`config.mk`:
```
export PLATFORM = asap7
export DESIGN_NAME = fsm_branch_jump_ctrl_flat
export DESIGN_NICKNAME = d
export VERILOG_FILES = /design/src/rtl/fsm_branch_jump_ctrl_if.sv /design/src/rtl/fsm_branch_jump_ctrl.sv /design/src/flat_wrapper.sv
export SDC_FILE = /design/constraint.sdc
export NUM_CORES = 1
export LEC_CHECK = 0
export BUFFER_PORTS_ARGS = -buffer_cell BUFx4_ASAP7_75t_R
export CAP_MARGIN = 15
export CORE_MARGIN = 1
export CORE_UTILIZATION = 44
export CORNER = WC
export DETAILED_ROUTE_END_ITERATION = 16
export PLACE_DENSITY_LB_ADDON = 0.25
export SLEW_MARGIN = 5
export SYNTH_ARGS = -nofsm -noshare
export SYNTH_HDL_FRONTEND = slang
export SYNTH_SLANG_ARGS = --single-unit
```
`constraint.sdc`:
```
# times in ps, capacitances in fF
create_clock -name clk -period 500 [get_ports clk]
set_clock_uncertainty 15 [all_clocks]
set_input_delay 100 -clock clk [delete_from_list [all_inputs] [get_ports clk]]
set_output_delay 100 -clock clk [all_outputs]
set_load 0.5 [all_outputs]
```
`src/rtl/fsm_branch_jump_ctrl_if.sv`:
```
// Bundle between the control-transfer FSM slice and the rest of the Control Unit / DataFlow.
// The master drives instruction fields and comparator flags; the slave (the FSM) drives loads and selects.
interface fsm_branch_jump_ctrl_if;
    logic       start;
    logic       is_branch;
    logic       is_jalr;
    logic [2:0] funct3;
    logic       eq;
    logic       ls;
    logic       lu;
    logic [1:0] alu_tgt_lo;

    logic [2:0] func3;
    logic [1:0] sel_rd;
    logic       load_data_memory;
    logic       write_mem;
    logic       load_ins;
    logic       load_rs1;
    logic       load_rs2;
    logic       load_imm;
    logic       load_alu;
    logic       load_pc_alu;
    logic       load_flags;
    logic       load_regfile;
    logic       load_pc;
    logic       sub_sra;
    logic       sel_alu_a;
    logic       sel_alu_b;
    logic       sel_pc_next;
    logic       sel_pc_alu;
    logic       clr_lsb;
    logic       busy;
    logic       done;
    logic       misalign_exc;
    logic       illegal_insn;

    modport master (
        output start, is_branch, is_jalr, funct3, eq, ls, lu, alu_tgt_lo,
        input  func3, sel_rd, load_data_memory, write_mem,
        input  load_ins, load_rs1, load_rs2, load_imm, load_alu, load_pc_alu,
        input  load_flags, load_regfile, load_pc,
        input  sub_sra, sel_alu_a, sel_alu_b, sel_pc_next, sel_pc_alu, clr_lsb,
        input  busy, done, misalign_exc, illegal_insn
    );

    modport slave (
        input  start, is_branch, is_jalr, funct3, eq, ls, lu, alu_tgt_lo,
        output func3, sel_rd, load_data_memory, write_mem,
        output load_ins, load_rs1, load_rs2, load_imm, load_alu, load_pc_alu,
        output load_flags, load_regfile, load_pc,
        output sub_sra, sel_alu_a, sel_alu_b, sel_pc_next, sel_pc_alu, clr_lsb,
        output busy, done, misalign_exc, illegal_insn
    );
endinterface

```
`src/rtl/fsm_branch_jump_ctrl.sv`:
```
// Multi-cycle control FSM for JAL, JALR and B-type branches with start/done/busy handshake
// and instruction-address-misaligned trapping. Outputs are registered, decoded from the next state.
module fsm_branch_jump_ctrl #(
    parameter int unsigned IALIGN      = 32,
    parameter bit          FAST_BRANCH = 1'b0,
    parameter logic [1:0]  SEL_RD_LINK = 2'b11,
    parameter logic [2:0]  FUNC_ADD    = 3'b000
) (
    input logic                   clk,
    input logic                   rst_n,
    fsm_branch_jump_ctrl_if.slave bus
);

    typedef enum logic [3:0] {
        IDLE   = 4'd0,
        DECODE = 4'd1,
        J_EXEC = 4'd2,
        J_CHK  = 4'd3,
        J_WB   = 4'd4,
        B_CMP  = 4'd5,
        FLAGS  = 4'd6,
        B_TGT  = 4'd7,
        B_CHK  = 4'd8,
        B_WB   = 4'd9,
        TRAP   = 4'd10,
        ILL    = 4'd11
    } state_t;

    typedef struct packed {
        logic load_ins;
        logic load_rs1;
        logic load_rs2;
        logic load_imm;
        logic load_alu;
        logic load_pc_alu;
        logic load_flags;
        logic load_regfile;
        logic load_pc;
        logic sub_sra;
        logic sel_alu_a;
        logic sel_alu_b;
        logic sel_pc_next;
        logic sel_pc_alu;
        logic clr_lsb;
        logic busy;
        logic done;
        logic misalign_exc;
        logic illegal_insn;
    } outs_t;

    // Only bit 1 can misalign a 32-bit target; bit 0 is always even by construction.
    localparam logic [1:0] ALIGN_MASK = (IALIGN == 32) ? 2'b10 : 2'b00;

    state_t state_q, state_d;
    outs_t  outs_q, outs_d;
    logic   taken_q, taken_d;
    logic   illegal_q, illegal_d;
    logic   bad_state;
    logic   misaligned;

    always_comb begin
        state_d    = state_q;
        taken_d    = taken_q;
        illegal_d  = illegal_q;
        bad_state  = 1'b0;
        misaligned = (bus.alu_tgt_lo & ALIGN_MASK) != 2'b00;

        case (state_q)
            IDLE:    if (bus.start) state_d = DECODE;
            DECODE:  state_d = bus.is_branch ? B_CMP : J_EXEC;
            J_EXEC:  state_d = J_CHK;
            J_CHK:   state_d = misaligned ? TRAP : J_WB;
            J_WB:    state_d = IDLE;
            B_CMP:   state_d = FAST_BRANCH ? B_TGT : FLAGS;
            FLAGS:   state_d = B_TGT;
            B_TGT: begin
                state_d   = B_CHK;
                illegal_d = (bus.funct3[2:1] == 2'b01);
                case (bus.funct3[2:1])
                    2'b00:   taken_d = bus.eq ^ bus.funct3[0];
                    2'b10:   taken_d = bus.ls ^ bus.funct3[0];
                    2'b11:   taken_d = bus.lu ^ bus.funct3[0];
                    default: taken_d = 1'b0;
                endcase
            end
            // alu_tgt_lo is only valid here, one cycle after the ALU register loaded in B_TGT.
            B_CHK: begin
                if (illegal_q)                    state_d = ILL;
                else if (taken_q && misaligned)   state_d = TRAP;
                else                              state_d = B_WB;
            end
            B_WB:    state_d = IDLE;
            TRAP:    state_d = IDLE;
            ILL:     state_d = IDLE;
            default: begin
                state_d   = IDLE;
                bad_state = 1'b1;
            end
        endcase

        outs_d      = '0;
        outs_d.busy = (state_d != IDLE) && !bad_state;
        if (!bad_state) begin
            case (state_d)
                IDLE:   outs_d.load_ins = 1'b1;
                DECODE: begin
                    outs_d.load_rs1 = 1'b1;
                    outs_d.load_rs2 = 1'b1;
                    outs_d.load_imm = 1'b1;
                end
                J_EXEC: begin
                    outs_d.sel_alu_a   = ~bus.is_jalr;
                    outs_d.sel_alu_b   = 1'b1;
                    outs_d.load_alu    = 1'b1;
                    outs_d.load_pc_alu = 1'b1;
                    outs_d.clr_lsb     = bus.is_jalr;
                end
                J_WB: begin
                    outs_d.load_regfile = 1'b1;
                    outs_d.sel_pc_next  = 1'b1;
                    outs_d.load_pc      = 1'b1;
                    outs_d.done         = 1'b1;
                end
                B_CMP: begin
                    outs_d.sub_sra    = 1'b1;
                    outs_d.load_flags = 1'b1;
                end
                B_TGT: begin
                    outs_d.sel_alu_a = 1'b1;
                    outs_d.sel_alu_b = 1'b1;
                    outs_d.load_alu  = 1'b1;
                end
                B_WB: begin
                    outs_d.load_pc    = 1'b1;
                    outs_d.sel_pc_alu = taken_q;
                    outs_d.done       = 1'b1;
                end
                TRAP: begin
                    outs_d.misalign_exc = 1'b1;
                    outs_d.done         = 1'b1;
                end
                ILL: begin
                    outs_d.illegal_insn = 1'b1;
                    outs_d.done         = 1'b1;
                end
                default: ;
            endcase
        end
    end

    always_ff @(posedge clk or negedge rst_n) begin
        if (!rst_n) begin
            state_q   <= IDLE;
            outs_q    <= '0;
            taken_q   <= 1'b0;
            illegal_q <= 1'b0;
        end else begin
            state_q   <= state_d;
            outs_q    <= outs_d;
            taken_q   <= taken_d;
            illegal_q <= illegal_d;
        end
    end

    assign bus.func3            = FUNC_ADD;
    assign bus.sel_rd           = SEL_RD_LINK;
    assign bus.load_data_memory = 1'b0;
    assign bus.write_mem        = 1'b0;
    assign bus.load_ins         = outs_q.load_ins;
    assign bus.load_rs1         = outs_q.load_rs1;
    assign bus.load_rs2         = outs_q.load_rs2;
    assign bus.load_imm         = outs_q.load_imm;
    assign bus.load_alu         = outs_q.load_alu;
    assign bus.load_pc_alu      = outs_q.load_pc_alu;
    assign bus.load_flags       = outs_q.load_flags;
    assign bus.load_regfile     = outs_q.load_regfile;
    assign bus.load_pc          = outs_q.load_pc;
    assign bus.sub_sra          = outs_q.sub_sra;
    assign bus.sel_alu_a        = outs_q.sel_alu_a;
    assign bus.sel_alu_b        = outs_q.sel_alu_b;
    assign bus.sel_pc_next      = outs_q.sel_pc_next;
    assign bus.sel_pc_alu       = outs_q.sel_pc_alu;
    assign bus.clr_lsb          = outs_q.clr_lsb;
    assign bus.busy             = outs_q.busy;
    assign bus.done             = outs_q.done;
    assign bus.misalign_exc     = outs_q.misalign_exc;
    assign bus.illegal_insn     = outs_q.illegal_insn;

endmodule

```
`src/flat_wrapper.sv`:
```
// flat-port wrapper written by rule: the top's interface ports become plain ports
module fsm_branch_jump_ctrl_flat 
#(
    parameter int unsigned IALIGN      = 32,
    parameter bit          FAST_BRANCH = 1'b0,
    parameter logic [1:0]  SEL_RD_LINK = 2'b11,
    parameter logic [2:0]  FUNC_ADD    = 3'b000
)
  (clk, rst_n, bus_start, bus_is_branch, bus_is_jalr, bus_funct3, bus_eq, bus_ls, bus_lu, bus_alu_tgt_lo, bus_func3, bus_sel_rd, bus_load_data_memory, bus_write_mem, bus_load_ins, bus_load_rs1, bus_load_rs2, bus_load_imm, bus_load_alu, bus_load_pc_alu, bus_load_flags, bus_load_regfile, bus_load_pc, bus_sub_sra, bus_sel_alu_a, bus_sel_alu_b, bus_sel_pc_next, bus_sel_pc_alu, bus_clr_lsb, bus_busy, bus_done, bus_misalign_exc, bus_illegal_insn);
  fsm_branch_jump_ctrl_if bus_i ();
  input logic clk;
  input logic rst_n;
  input wire logic [$bits(bus_i.start)-1:0] bus_start;
  input wire logic [$bits(bus_i.is_branch)-1:0] bus_is_branch;
  input wire logic [$bits(bus_i.is_jalr)-1:0] bus_is_jalr;
  input wire logic [$bits(bus_i.funct3)-1:0] bus_funct3;
  input wire logic [$bits(bus_i.eq)-1:0] bus_eq;
  input wire logic [$bits(bus_i.ls)-1:0] bus_ls;
  input wire logic [$bits(bus_i.lu)-1:0] bus_lu;
  input wire logic [$bits(bus_i.alu_tgt_lo)-1:0] bus_alu_tgt_lo;
  output wire logic [$bits(bus_i.func3)-1:0] bus_func3;
  output wire logic [$bits(bus_i.sel_rd)-1:0] bus_sel_rd;
  output wire logic [$bits(bus_i.load_data_memory)-1:0] bus_load_data_memory;
  output wire logic [$bits(bus_i.write_mem)-1:0] bus_write_mem;
  output wire logic [$bits(bus_i.load_ins)-1:0] bus_load_ins;
  output wire logic [$bits(bus_i.load_rs1)-1:0] bus_load_rs1;
  output wire logic [$bits(bus_i.load_rs2)-1:0] bus_load_rs2;
  output wire logic [$bits(bus_i.load_imm)-1:0] bus_load_imm;
  output wire logic [$bits(bus_i.load_alu)-1:0] bus_load_alu;
  output wire logic [$bits(bus_i.load_pc_alu)-1:0] bus_load_pc_alu;
  output wire logic [$bits(bus_i.load_flags)-1:0] bus_load_flags;
  output wire logic [$bits(bus_i.load_regfile)-1:0] bus_load_regfile;
  output wire logic [$bits(bus_i.load_pc)-1:0] bus_load_pc;
  output wire logic [$bits(bus_i.sub_sra)-1:0] bus_sub_sra;
  output wire logic [$bits(bus_i.sel_alu_a)-1:0] bus_sel_alu_a;
  output wire logic [$bits(bus_i.sel_alu_b)-1:0] bus_sel_alu_b;
  output wire logic [$bits(bus_i.sel_pc_next)-1:0] bus_sel_pc_next;
  output wire logic [$bits(bus_i.sel_pc_alu)-1:0] bus_sel_pc_alu;
  output wire logic [$bits(bus_i.clr_lsb)-1:0] bus_clr_lsb;
  output wire logic [$bits(bus_i.busy)-1:0] bus_busy;
  output wire logic [$bits(bus_i.done)-1:0] bus_done;
  output wire logic [$bits(bus_i.misalign_exc)-1:0] bus_misalign_exc;
  output wire logic [$bits(bus_i.illegal_insn)-1:0] bus_illegal_insn;
  assign bus_i.start = bus_start;
  assign bus_i.is_branch = bus_is_branch;
  assign bus_i.is_jalr = bus_is_jalr;
  assign bus_i.funct3 = bus_funct3;
  assign bus_i.eq = bus_eq;
  assign bus_i.ls = bus_ls;
  assign bus_i.lu = bus_lu;
  assign bus_i.alu_tgt_lo = bus_alu_tgt_lo;
  assign bus_func3 = bus_i.func3;
  assign bus_sel_rd = bus_i.sel_rd;
  assign bus_load_data_memory = bus_i.load_data_memory;
  assign bus_write_mem = bus_i.write_mem;
  assign bus_load_ins = bus_i.load_ins;
  assign bus_load_rs1 = bus_i.load_rs1;
  assign bus_load_rs2 = bus_i.load_rs2;
  assign bus_load_imm = bus_i.load_imm;
  assign bus_load_alu = bus_i.load_alu;
  assign bus_load_pc_alu = bus_i.load_pc_alu;
  assign bus_load_flags = bus_i.load_flags;
  assign bus_load_regfile = bus_i.load_regfile;
  assign bus_load_pc = bus_i.load_pc;
  assign bus_sub_sra = bus_i.sub_sra;
  assign bus_sel_alu_a = bus_i.sel_alu_a;
  assign bus_sel_alu_b = bus_i.sel_alu_b;
  assign bus_sel_pc_next = bus_i.sel_pc_next;
  assign bus_sel_pc_alu = bus_i.sel_pc_alu;
  assign bus_clr_lsb = bus_i.clr_lsb;
  assign bus_busy = bus_i.busy;
  assign bus_done = bus_i.done;
  assign bus_misalign_exc = bus_i.misalign_exc;
  assign bus_illegal_insn = bus_i.illegal_insn;
  fsm_branch_jump_ctrl #(.IALIGN(IALIGN), .FAST_BRANCH(FAST_BRANCH), .SEL_RD_LINK(SEL_RD_LINK), .FUNC_ADD(FUNC_ADD)) u_core (.clk(clk), .rst_n(rst_n), .bus(bus_i));
endmodule
```
---- Yosys cells after proc, flatten, opt, wreduce, memory -nomap -nowiden ----
Cells that the tools add are included.
operators by class
  equal/unequal tests ..................... 22
  muxes and demuxes ....................... 22
  bitwise operators ....................... 4
  reduce and logical (&&, ||, !) cells .... 10
operators by type and width
  cell                                                             number
  4-bit case mux with 8 select lines                               1
  4-bit by 3-bit == test with 1-bit output, second input constant  7
  4-bit == test, second input constant                             7
  15-bit two-way mux                                               1
  4-bit by 2-bit == test with 1-bit output, second input constant  3
  4-bit two-way mux                                                3
  12-bit OR reduction                                              1
  1-bit two-way mux                                                11
  3-bit two-way mux                                                3
  4-bit by 1-bit == test with 1-bit output, second input constant  2
  4-bit zero test                                                  2
  2-bit == test, second input constant                             2
  2-bit case mux with 2 select lines                               1
  4-bit nonzero test                                               1
  2-bit OR reduction                                               2
  4-bit OR reduction                                               1
  1-bit case mux with 3 select lines                               1
  1-bit bitwise XOR                                                3
  2-bit by 1-bit == test with 1-bit output, second input constant  1
  1-bit logical AND                                                2
  2-bit zero test                                                  1
  2-bit two-way mux                                                1
  1-bit NOT                                                        1
word-level totals
  bits in registers ....................... 25
  input port bits ......................... 13
  output and inout port bits .............. 26
  word-level logic and storage cells ...... 80

---- Longest topological paths before layout ----
Gate-level depths: netlist of run 1.
  depth in word-level cells ............... 8
  gate-level depth with buffers ........... 7
  depth with buffers taken out ............ 5

---- Worst setup path before layout of run 1 ----
OpenSTA, ideal clock, no wires.
  path kind ............................... register -> register
  from .................................... register u_core.state_q[0]
  to ...................................... register u_core.outs_q (netlist bit u_core.bus.busy)
  data arrival time ....................... 356.0 ps
  required time ........................... 471.2 ps
  slack ................................... 115.3 ps
  stages on the path, launching flop included .. 7
  path buffers ............................ 1
  period minus slack after synthesis ...... 384.7 ps
  cell sequence ........................... DFFASRHQNx1 -> INVx1 -> OA211x2 -> OA21x2 -> AO221x1 -> BUFx3 -> OR4x1
RTL lines
  element                 line                         text
  start, declared         fsm_branch_jump_ctrl.sv:54   state_t state_q, state_d;
  start signal, assigned  fsm_branch_jump_ctrl.sv:158  state_q <= state_d;
  end signal, assigned    fsm_branch_jump_ctrl.sv:159  outs_q <= outs_d;
  end, declared           fsm_branch_jump_ctrl.sv:55   outs_t outs_q, outs_d;

==> results.py, run 1 <==
metrics = {
    "worst_setup_path": {
        "cpPeakStageDelay_ps": 124,
        "cp_top_family": "flip-flops",
        "start_kind": "register",
        "path_cells": "INVx1, OA211x2, OA21x2, OR5x1, NOR3x1",
        "worstPathMaxFanout": 6,
        "cp.buffers_inverters": 1,
        "reg2reg_slack_ps": 103,
        "path_class": "reg2reg",
        "cp.required_ps": 525,
        "endpoint_kind": "register",
        "crit_arrival_ps": 422,
        "slowest_stage": "DFFASRHQNx1",
    },
    "die": {
        "die_w_um": 7.92,
        "core_um2": 33.4,
        "ios": 39,
        "die_h_um": 7.92,
        "start_util": 0.463,
        "rows": 21,
        "dieArea_um2": 62.8,
    },
    "routing": {
        "drc_errors": 0,
        "avgRoutedWirePerCell_um": 1.18,
        "m2Wirelength_um": 77,
        "dr.pass1.iters": 3,
        "drt_iter0_drc": 36,
        "dr_wl_m3_um": 119,
        "drt-total-wl_um": 237,
        "avgViaCountPerCell": 5.13,
        "num_vias": 1031,
        "ant_nets": 0,
        "wl_m4_um": 19,
    },
    "placed_design": {
        "pre_cts_slack_ps": 108,
        "globalplace.congestion": 0.496,
        "port_buffers": 30,
        "place_inst": 197,
        "hpwl_um": 210,
    },
    "cts": {
        "ctsHoldBuffers": 0,
        "tritoncts": "built",
        "cts_buffers": 3,
        "clock_latency_ps": 67,
        "cts.clk_slew.worst_paths_ps": 50,
        "cts_root_buffer": "BUFx2",
        "cts_resized": 0,
        "postCtsSetupRepairBufs": 0,
        "htree_num_levels": 1,
        "cts_buffer_depth": 2,
        "cts.sinks": 20,
    },
    "logic_synthesis": {
        "synth_area_leaders": "DFFASRHQNx1 (49%), BUFx2 (7.1%), INVx1 (6.8%)",
        "synth_seq_area_share": 0.491,
        "synth.lib_cells_used.distinct": 26,
        "syn_area_um2": 15.4,
        "syn_area_per_cell_um2": 0.131,
        "yosysWarnings": 1,
        "synth_cells": 118,
        "yosys.area.top_type": "DFFASRHQNx1",
        "ys_ff_latch": 20,
        "synth_top_area_frac": 0.491,
    },
    "timing": {
        "fmax_mhz": 2520,
        "slew_violations": 0,
        "setup_viol": 0,
        "rsz0062_at_grt": "false",
        "layout_setup_ws_ps": 103,
        "tightest_slew_ps": 110,
        "slew_headroom": 0.656,
        "finalCriticalPeriod_ps": 397,
        "fin_crit_sh": 0.794,
        "setup_tns_ps": 0,
        "hold_viol": 0,
        "holdWs_ps": 18.9,
    },
    "worst_hold_path": {
        "min-delay-path-class": "in2async",
    },
    "layout": {
        "fillers": 184,
        "utilization": 0.593,
        "synthToLayoutAreaGrowth_pct": 28.1,
        "final_common_cell": "BUFx4",
        "largest_register_ffs": 4,
        "drive_above_1_share": 0.352,
        "mostFrequentLayoutCells": "BUFx4 (30), INVx1 (24), TIEHIx1 (22)",
        "nets": 173,
        "stdcell_count": 201,
        "regMostFlops": "u_core.state_q",
        "diodes": 0,
    },
    "outcome": {
        "status": "finished clean",
    },
    "power": {
        "power_density_nw_per_um2": 7970,
        "power.leakage_uw": 0.216,
        "vdd_drop_max_v": 0.00504,
    },
    "run": {
        "drv_cap": 0,
    },
    "global_route": {
        "track_usage": 0.0511,
        "grt_overflow": 0,
        "grt_max_degree": 21,
        "grt_pass1_wl_um": 405,
        "grt_pass1_vias": 1031,
    },
}
## power breakdown
| part | internal [µW] | switching, µW | total, µW |
|---|---|---|---|
| logic | 45.5 | 33.0 | 78.7 |
| clock network | 10.1 | 10.2 | 20.3 |
| registers | 49.4 | 9.30 | 58.7 |
| total | 105 | 52.6 | 158 |
## synth_stat cells
cell type / n
INVx1: 24
DFFASRHQNx1: 20
BUFx2: 15
OA21x2: 8
AND2x2: 7
NOR2x1: 6
AO21x1: 5
AND3x1: 4
BUFx3: 3
NAND2x1: 3
AND4x1: 2
AND5x1: 2
AOI21x1: 2
NOR3x1: 2
OA211x2: 2
OR2x2: 2
OR3x1: 2
AND3x2: 1
AO221x1: 1
AO32x1: 1
BUFx6f: 1
INVx2: 1
OR4x1: 1
OR5x1: 1
TIEHIx1: 1
TIELOx1: 1
## stage by stage
stage               area, µm²  total power, µW
floorplan                16.5              125
CTS                      19.8              159
global placement         19.4              137
detailed placement       19.4              139
global route             19.8              164
finish                   19.8              158
## routing by layer
| metal | up-vias | GRT usage | part of all wire |
|---|---|---|---|
| M4 | 24 | 0.0207 | 0.080 |
| M6 | 0 | 0 | 0 |
| M2 | 541 | 0.0882 | 0.32 |
| M5 | 0 | 0.0343 | 0.089 |
| M3 | 55 | 0.109 | 0.50 |
| M1 | 411 | - | - |
| M7 | - | 0 | 0 |
## cell families after synthesis
| kind of cell | count (synthesis) | share of synthesized area |
|---|---|---|
| DFF | 20 | 0.491 |
| other | 2 | 0.00567 |
| AOI/OAI and AO/OA | 19 | 0.128 |
| and+or+nand+nor | 33 | 0.206 |
| buffers and inverters | 44 | 0.169 |
## cell type report
| class | instances | area (µm²) | share of cell area |
|---|---|---|---|
| Sequential cell | 20 | 7.58 | 0.383 |
| Multi-Input combinational cell | 52 | 5.16 | 0.261 |
| Timing Repair Buffer | 31 | 3.13 | 0.158 |
| Tap cell | 42 | 1.22 | 0.0619 |
| Tie cell | 27 | 1.18 | 0.0597 |
| Inverter | 25 | 1.11 | 0.0560 |
| Clock buffer | 4 | 0.394 | 0.0199 |
## final timing paths
check	from	end	cells after the start
max reg2reg	u_core.state_q[0]$_DFF_PN0_	u_core.bus.load_ins$_DFF_PN0_	5
max in group asynchronous	rst_n	u_core.bus.clr_lsb$_DFF_PN0_	1
min reg2reg	u_core.illegal_q$_DFFE_PN0P_	u_core.bus.load_pc$_DFF_PN0_	2
min in group clk	bus_is_jalr	u_core.bus.clr_lsb$_DFF_PN0_	2
max	u_core.state_q[0]$_DFF_PN0_	u_core.bus.load_ins$_DFF_PN0_	5
min	rst_n	u_core.bus.load_pc$_DFF_PN0_	1
(Power assumes the default switching activity.)
==> run 2, diff against run 1 <==
--- a/config.mk
+++ b/config.mk
@@ -5,6 +5,7 @@
 export SDC_FILE = /design/constraint.sdc
 export NUM_CORES = 1
 export LEC_CHECK = 0
+export ABC_AREA = 1
 export BUFFER_PORTS_ARGS = -buffer_cell BUFx4_ASAP7_75t_R
 export CAP_MARGIN = 15
 export CORE_MARGIN = 1
==> constraint.sdc (replaced) <==
# times in ps, capacitances in fF
create_clock -name clk -period 390 [get_ports clk]
set_clock_uncertainty 15 [all_clocks]
set_input_delay 78 -clock clk [delete_from_list [all_inputs] [get_ports clk]]
set_output_delay 78 -clock clk [all_outputs]
set_load 0.5 [all_outputs]
==> run 2 against run 1 <==
  * Combinational power rose by 100%
  * Clock-buffer cell count fell by 1
  * Largest power group unchanged
  * Area after synthesis rose by 11%
  * Highest routed layer unchanged
==> results.py, run 2 <==
metrics = {
    "layout": {
        "synthToLayoutAreaGrowth_pct": 33.8,
        "diodes": 0,
        "nets": 196,
        "utilization": 0.626,
        "drive_above_1_share": 0.407,
        "regMostFlops": "u_core.state_q",
        "design_area_um2": 22.9,
        "mostFrequentLayoutCells": "BUFx4 (30), INVx1 (28), TIEHIx1 (22)",
        "largest_register_ffs": 4,
        "final_common_cell": "BUFx4",
    },
    "worst_setup_path": {
        "cp.buffers_inverters": 3,
        "start_kind": "register",
        "path_cells": "BUFx6f, INVx3, NAND2x2, NOR2x2, INVx2, OAI21x1, NOR2x1, NAND2x2, OR2x2",
        "worstPathMaxFanout": 4,
        "path_class": "reg2reg",
        "cp.required_ps": 428,
        "path_depth": 9,
        "slowest_stage": "DFFASRHQNx1",
        "crit_top_cell": "NAND2x2",
        "cpPeakStageDelay_ps": 104,
        "endpoint_kind": "register",
        "r2r_cells": 9,
        "crit_arrival_ps": 416,
        "cp_top_family": "simple AND/OR/NAND/NOR gates",
    },
    "cts": {
        "cts.sinks": 20,
        "htree_num_levels": 1,
        "cts_buffer_depth": 2,
        "cts_root_buffer": "BUFx2",
        "tritoncts": "built",
        "clock_latency_ps": 71,
        "cts_buffers": 3,
        "cts.clk_slew.worst_paths_ps": 58,
    },
    "global_route": {
        "track_usage": 0.0525,
        "grt_pass1_wl_um": 450,
        "grt_overflow": 0,
        "grt_max_degree": 21,
        "grt_pass1_vias": 1084,
    },
    "placed_design": {
        "hpwl_um": 225,
        "globalplace.congestion": 0.493,
        "port_buffers": 30,
        "place_area_um2": 22.0,
    },
    "die": {
        "ios": 39,
        "die_h_um": 8.23,
        "dieArea_um2": 67.8,
        "die_w_um": 8.23,
        "rows": 22,
        "start_util": 0.468,
        "core_um2": 36.6,
    },
    "routing": {
        "drt-total-wl_um": 249,
        "top_layer": "M5",
        "dr_wl_m3_um": 127,
        "drc_errors": 0,
        "avgRoutedWirePerCell_um": 1.10,
        "wl_m4_um": 23,
        "m2Wirelength_um": 79,
        "num_vias": 1065,
        "ant_nets": 0,
        "avgViaCountPerCell": 4.71,
        "drt_iter0_drc": 22,
        "dr.pass1.iters": 2,
    },
    "timing": {
        "finalCriticalPeriod_ps": 379,
        "rsz0062_at_grt": "false",
        "tightest_slew_ps": 73.7,
        "fmax_mhz": 2640,
        "slew_violations": 0,
        "slew_headroom": 0.770,
        "hold_viol": 0,
        "fin_crit_sh": 0.971,
        "setup_viol": 0,
    },
    "logic_synthesis": {
        "ys_ff_latch": 20,
        "synth_top_area_frac": 0.443,
        "synthTopCellsByCount": "INVx1 (28), DFFASRHQNx1 (20), BUFx2 (12)",
        "syn_area_um2": 17.1,
        "synth_cells": 126,
        "synth.most_common_cell": "INVx1",
        "yosys.area.top_type": "DFFASRHQNx1",
        "synthArstFlopShare": 1.00,
        "yosysWarnings": 1,
        "synth.lib_cells_used.distinct": 27,
        "synth_seq_area_share": 0.443,
        "synth_area_leaders": "DFFASRHQNx1 (44%), NAND2x2 (8.5%), INVx1 (7.2%)",
        "yosys_most_used_dff": "DFFASRHQNx1",
        "syn_area_per_cell_um2": 0.136,
    },
    "worst_hold_path": {
        "min-delay-path-class": "in2async",
    },
    "power": {
        "power_density_nw_per_um2": 11000,
        "power.leakage_uw": 0.255,
        "vdd_drop_max_v": 0.00316,
    },
    "outcome": {
        "status": "finished clean",
    },
    "run": {
        "drv_cap": 0,
    },
}
run 2: changes by cell type in the layout (fill, tap and decap cells not counted), sizes merged, moves of 2 or more:
cell	change
OA211	-2
AND2	-4
AND5	-2
BUF	+8
INV	+13
OAI21	+3
NAND2	+11
OAI22	+2
NAND3	+4
AND4	-2
NOR2	+5
OA21	-8
run 2: final timing paths:
path                                                    from                        endpoint  slack, ps
worst max-delay path             u_core.state_q[3]$_DFF_PN0_       u_core.bus.busy$_DFF_PN0_         11
worst min-delay path                                   rst_n     u_core.state_q[1]$_DFF_PN0_         11
worst max register to register   u_core.state_q[3]$_DFF_PN0_       u_core.bus.busy$_DFF_PN0_         11
worst min register to register  u_core.illegal_q$_DFFE_PN0P_    u_core.illegal_q$_DFFE_PN0P_         79
max in group asynchronous                              rst_n   u_core.bus.load_ins$_DFF_PN0_        315
min in group clk                                 bus_is_jalr  u_core.bus.sel_alu_a$_DFF_PN0_         26
run 2: power breakdown:
group          internal, µW  switching [µW]  leakage (µW)
registers              63.6            6.83        0.0413
logic                  72.2            87.1         0.210
clock network          7.12            15.3       0.00389
total                   143             109         0.255
run 2: cell families after synthesis:
logic type	Yosys count	synth area share
buffers and inverters	50	0.169
DFF	20	0.443
AOI/OAI and AO/OA	12	0.0784
other	2	0.00512
and+or+nand+nor	42	0.304
run 2: area by class of cell:
| cell class | instances | area, µm² |
|---|---|---|
| clock buffers | 3 | 0.219 |
| clock inverters | 1 | 0.0729 |
| fillers | 206 | 13.7 |
| inverters | 37 | 1.87 |
| multi-input cells | 54 | 6.60 |
| flip-flops and latches | 20 | 7.58 |
| well taps | 44 | 1.28 |
| tie cells | 27 | 1.18 |
| repair buffers | 40 | 4.08 |
run 2: per-stage QoR:
step	total power, µW	hold WS [ps]	std cells	setup WS, ps	setup TNS, ps
global route	263	9.15	226	2.67	0
detailed placement	222	81.2	217	-8.72	-19.4
finish	252	10.8	226	11.2	0
CTS	252	2.20	225	7.53	0
floorplan	185	34.8	151	4.05	0
global placement	220	78.8	217	-1.20	-1.20
run 2: layer usage:
| metal | up-vias | global-route usage |
|---|---|---|
| M1 | 436 | - |
| M2 | 556 | 0.0946 |
| M3 | 49 | 0.108 |
| M4 | 24 | 0.0227 |
| M5 | 0 | 0.0335 |
| M6 | 0 | 0 |
| M7 | - | 0 |
run 2: what timing repair did:
action	CTS	global route
hold buffers	1	1
setup buffers	3	0
gates resized for setup	0	1
gates cloned	0	0
setup endpoints to repair	5	1
endpoints found under the hold margin	20	1
pin swaps	1	0
==> run 3, diff against run 2 <==
--- a/config.mk
+++ b/config.mk
@@ -13,6 +13,7 @@
 export CORNER = WC
 export DETAILED_ROUTE_END_ITERATION = 16
 export PLACE_DENSITY_LB_ADDON = 0.25
+export RECOVER_POWER = 100
 export SLEW_MARGIN = 5
 export SYNTH_ARGS = -nofsm -noshare
 export SYNTH_HDL_FRONTEND = slang
==> run 3 against run 2 <==
  * Hold slack gained 9.7 ps
  * Clock power about the same
  * Cell count is the same
  * Sequential power about the same
  * Design area is 0.38% lower
  * Register-to-register slack is essentially flat
  * Maximum frequency about the same
  * Power fell by 0.46%
  * Worst setup slack got worse by 0.12 ps
  * Die area stayed put
  * Clock-buffer cell count unchanged
  * Largest cell class unchanged
  * Largest power group unchanged
==> results.py, run 3 (synthesized netlist as in run 2, its figures left out) <==
metrics = {
    "die": {
        "dieArea_um2": 67.8,
        "die_w_um": 8.23,
        "rows": 22,
        "start_util": 0.468,
        "die_h_um": 8.23,
        "ios": 39,
        "core_um2": 36.6,
    },
    "worst_setup_path": {
        "path_class": "reg2reg",
        "crit_top_cell": "NAND2x2",
        "path_cells": "BUFx6f, INVx3, NAND2x2, NOR2x2, INVx2, OAI21x1, NOR2x1, NAND2x2, OR2x2",
        "cp-startpoint": "u_core.state_q[3]$_DFF_PN0_",
        "slowest_stage": "DFFASRHQNx1",
        "r2r_start": "u_core.state_q[3]$_DFF_PN0_",
        "cpPeakStageDelay_ps": 103,
        "crit_arrival_ps": 415,
        "endpoint_kind": "register",
        "cp.required_ps": 426,
        "start_kind": "register",
        "worstPathMaxFanout": 4,
    },
    "layout": {
        "nets": 196,
        "regMostFlops": "u_core.state_q",
        "largest_register_ffs": 4,
        "mostFrequentLayoutCells": "BUFx4 (29), INVx1 (28), TIEHIx1 (22)",
        "synthToLayoutAreaGrowth_pct": 33.3,
        "drive_above_1_share": 0.401,
        "diodes": 0,
        "fillers": 206,
        "final_common_cell": "BUFx4",
    },
    "timing": {
        "slew_headroom": 0.592,
        "rsz0062_at_grt": "false",
        "slew_violations": 0,
        "tightest_slew_ps": 131,
        "fin_crit_sh": 0.972,
        "finalCriticalPeriod_ps": 379,
        "setup_viol": 0,
        "fmax_mhz": 2640,
        "hold_viol": 0,
        "holdWs_ps": 20.5,
        "setup_tns_ps": 0,
    },
    "global_route": {
        "grt_overflow": 0,
        "grt_pass1_vias": 1084,
        "track_usage": 0.0525,
        "grt_pass1_wl_um": 450,
        "grt_max_degree": 21,
    },
    "cts": {
        "tritoncts": "built",
        "cts.sinks": 20,
        "clock_latency_ps": 70,
        "cts.clk_slew.worst_paths_ps": 56,
        "cts_buffers": 3,
        "htree_num_levels": 1,
        "cts_root_buffer": "BUFx2",
        "cts_buffer_depth": 2,
    },
    "routing": {
        "drt-total-wl_um": 249,
        "dr.pass1.iters": 2,
        "ant_nets": 0,
        "avgViaCountPerCell": 4.72,
        "avgRoutedWirePerCell_um": 1.10,
        "num_vias": 1067,
        "drc_errors": 0,
        "drt_iter0_drc": 19,
    },
    "worst_hold_path": {
        "min-delay-path-class": "in2async",
    },
    "outcome": {
        "status": "finished clean",
    },
    "placed_design": {
        "port_buffers": 30,
        "hpwl_um": 225,
        "globalplace.congestion": 0.493,
    },
    "run": {
        "drv_cap": 0,
    },
    "power": {
        "vdd_drop_max_v": 0.00313,
        "power_density_nw_per_um2": 11000,
        "power.leakage_uw": 0.254,
    },
}
==> run 3: changes by cell type in the layout (fill, tap and decap cells not counted) <==
| cell | previous run | this run |
|---|---|---|
| NAND2x2 | 11 | 10 |
| BUFx4 | 30 | 29 |
| BUFx2 | 9 | 10 |
| NAND2x1 | 3 | 4 |
==> run 3: final timing paths <==
kind | slack, ps | to | cells after the start
worst max-delay path | 11 | u_core.bus.busy$_DFF_PN0_ | 9
worst min-delay path | 20 | u_core.state_q[0]$_DFF_PN0_ | 2
worst max register to register | 11 | u_core.bus.busy$_DFF_PN0_ | 9
worst min register to register | 79 | u_core.illegal_q$_DFFE_PN0P_ | 1
max in group asynchronous | 300 | u_core.bus.load_ins$_DFF_PN0_ | 2
min in group clk | 26 | u_core.bus.sel_alu_a$_DFF_PN0_ | 3
==> run 3: power by group <==
group | switching, µW | internal (µW) | total (µW) | leakage [µW]
Sequential | 6.83 | 63.6 | 70.4 | 0.0413
Combinational | 86.4 | 72.1 | 159 | 0.209
Clock | 15.1 | 7.11 | 22.2 | 0.00389
==> run 3: through the flow <==
stage,instances,power (µW),cell area (µm²),worst slack (ps),util
floorplan,151,185,18.2,4.05,-
global placement,217,220,22.0,-1.20,0.600
detailed placement,217,222,22.0,-8.72,0.600
CTS,225,252,22.8,7.53,0.622
global route,226,262,22.8,2.69,0.624
finish,226,251,22.8,11.1,0.624
==> run 3: area by class of cell <==
class	count	area (µm²)	share of cell area
flip-flops and latches	20	7.58	0.332
multi-input cells	54	6.55	0.287
repair buffers	40	4.05	0.178
inverters	37	1.87	0.0818
well taps	44	1.28	0.0563
tie cells	27	1.18	0.0518
clock buffers	3	0.219	0.00959
clock inverters	1	0.0729	0.00320
==> run 3: what timing repair did <==
action / in CTS / in global routing
hold endpoints to repair: 20 / 1
setup buffers: 3 / 0
pin swaps: 1 / 0
gates resized for setup: 0 / 1
endpoints found under the setup margin: 5 / 1
hold buffers: 1 / 1
==> run 3: worst max-delay path, delay by kind of cell, from the launching register on <==
kind            cells  cell delay, ps
flops               1             103
buf+inv             3              81
compound gates      1              22
simple gates        5             136
==> run 3: layer usage <==
| metal | GRT usage | share of wire | wire, µm | up-vias |
|---|---|---|---|---|
| M1 | - | - | - | 436 |
| M2 | 0.0946 | 0.31 | 77 | 554 |
| M3 | 0.108 | 0.51 | 127 | 53 |
| M4 | 0.0227 | 0.10 | 25 | 24 |
| M5 | 0.0335 | 0.072 | 18 | 0 |
| M6 | 0 | 0 | 0 | 0 |
| M7 | 0 | 0 | 0 | - |
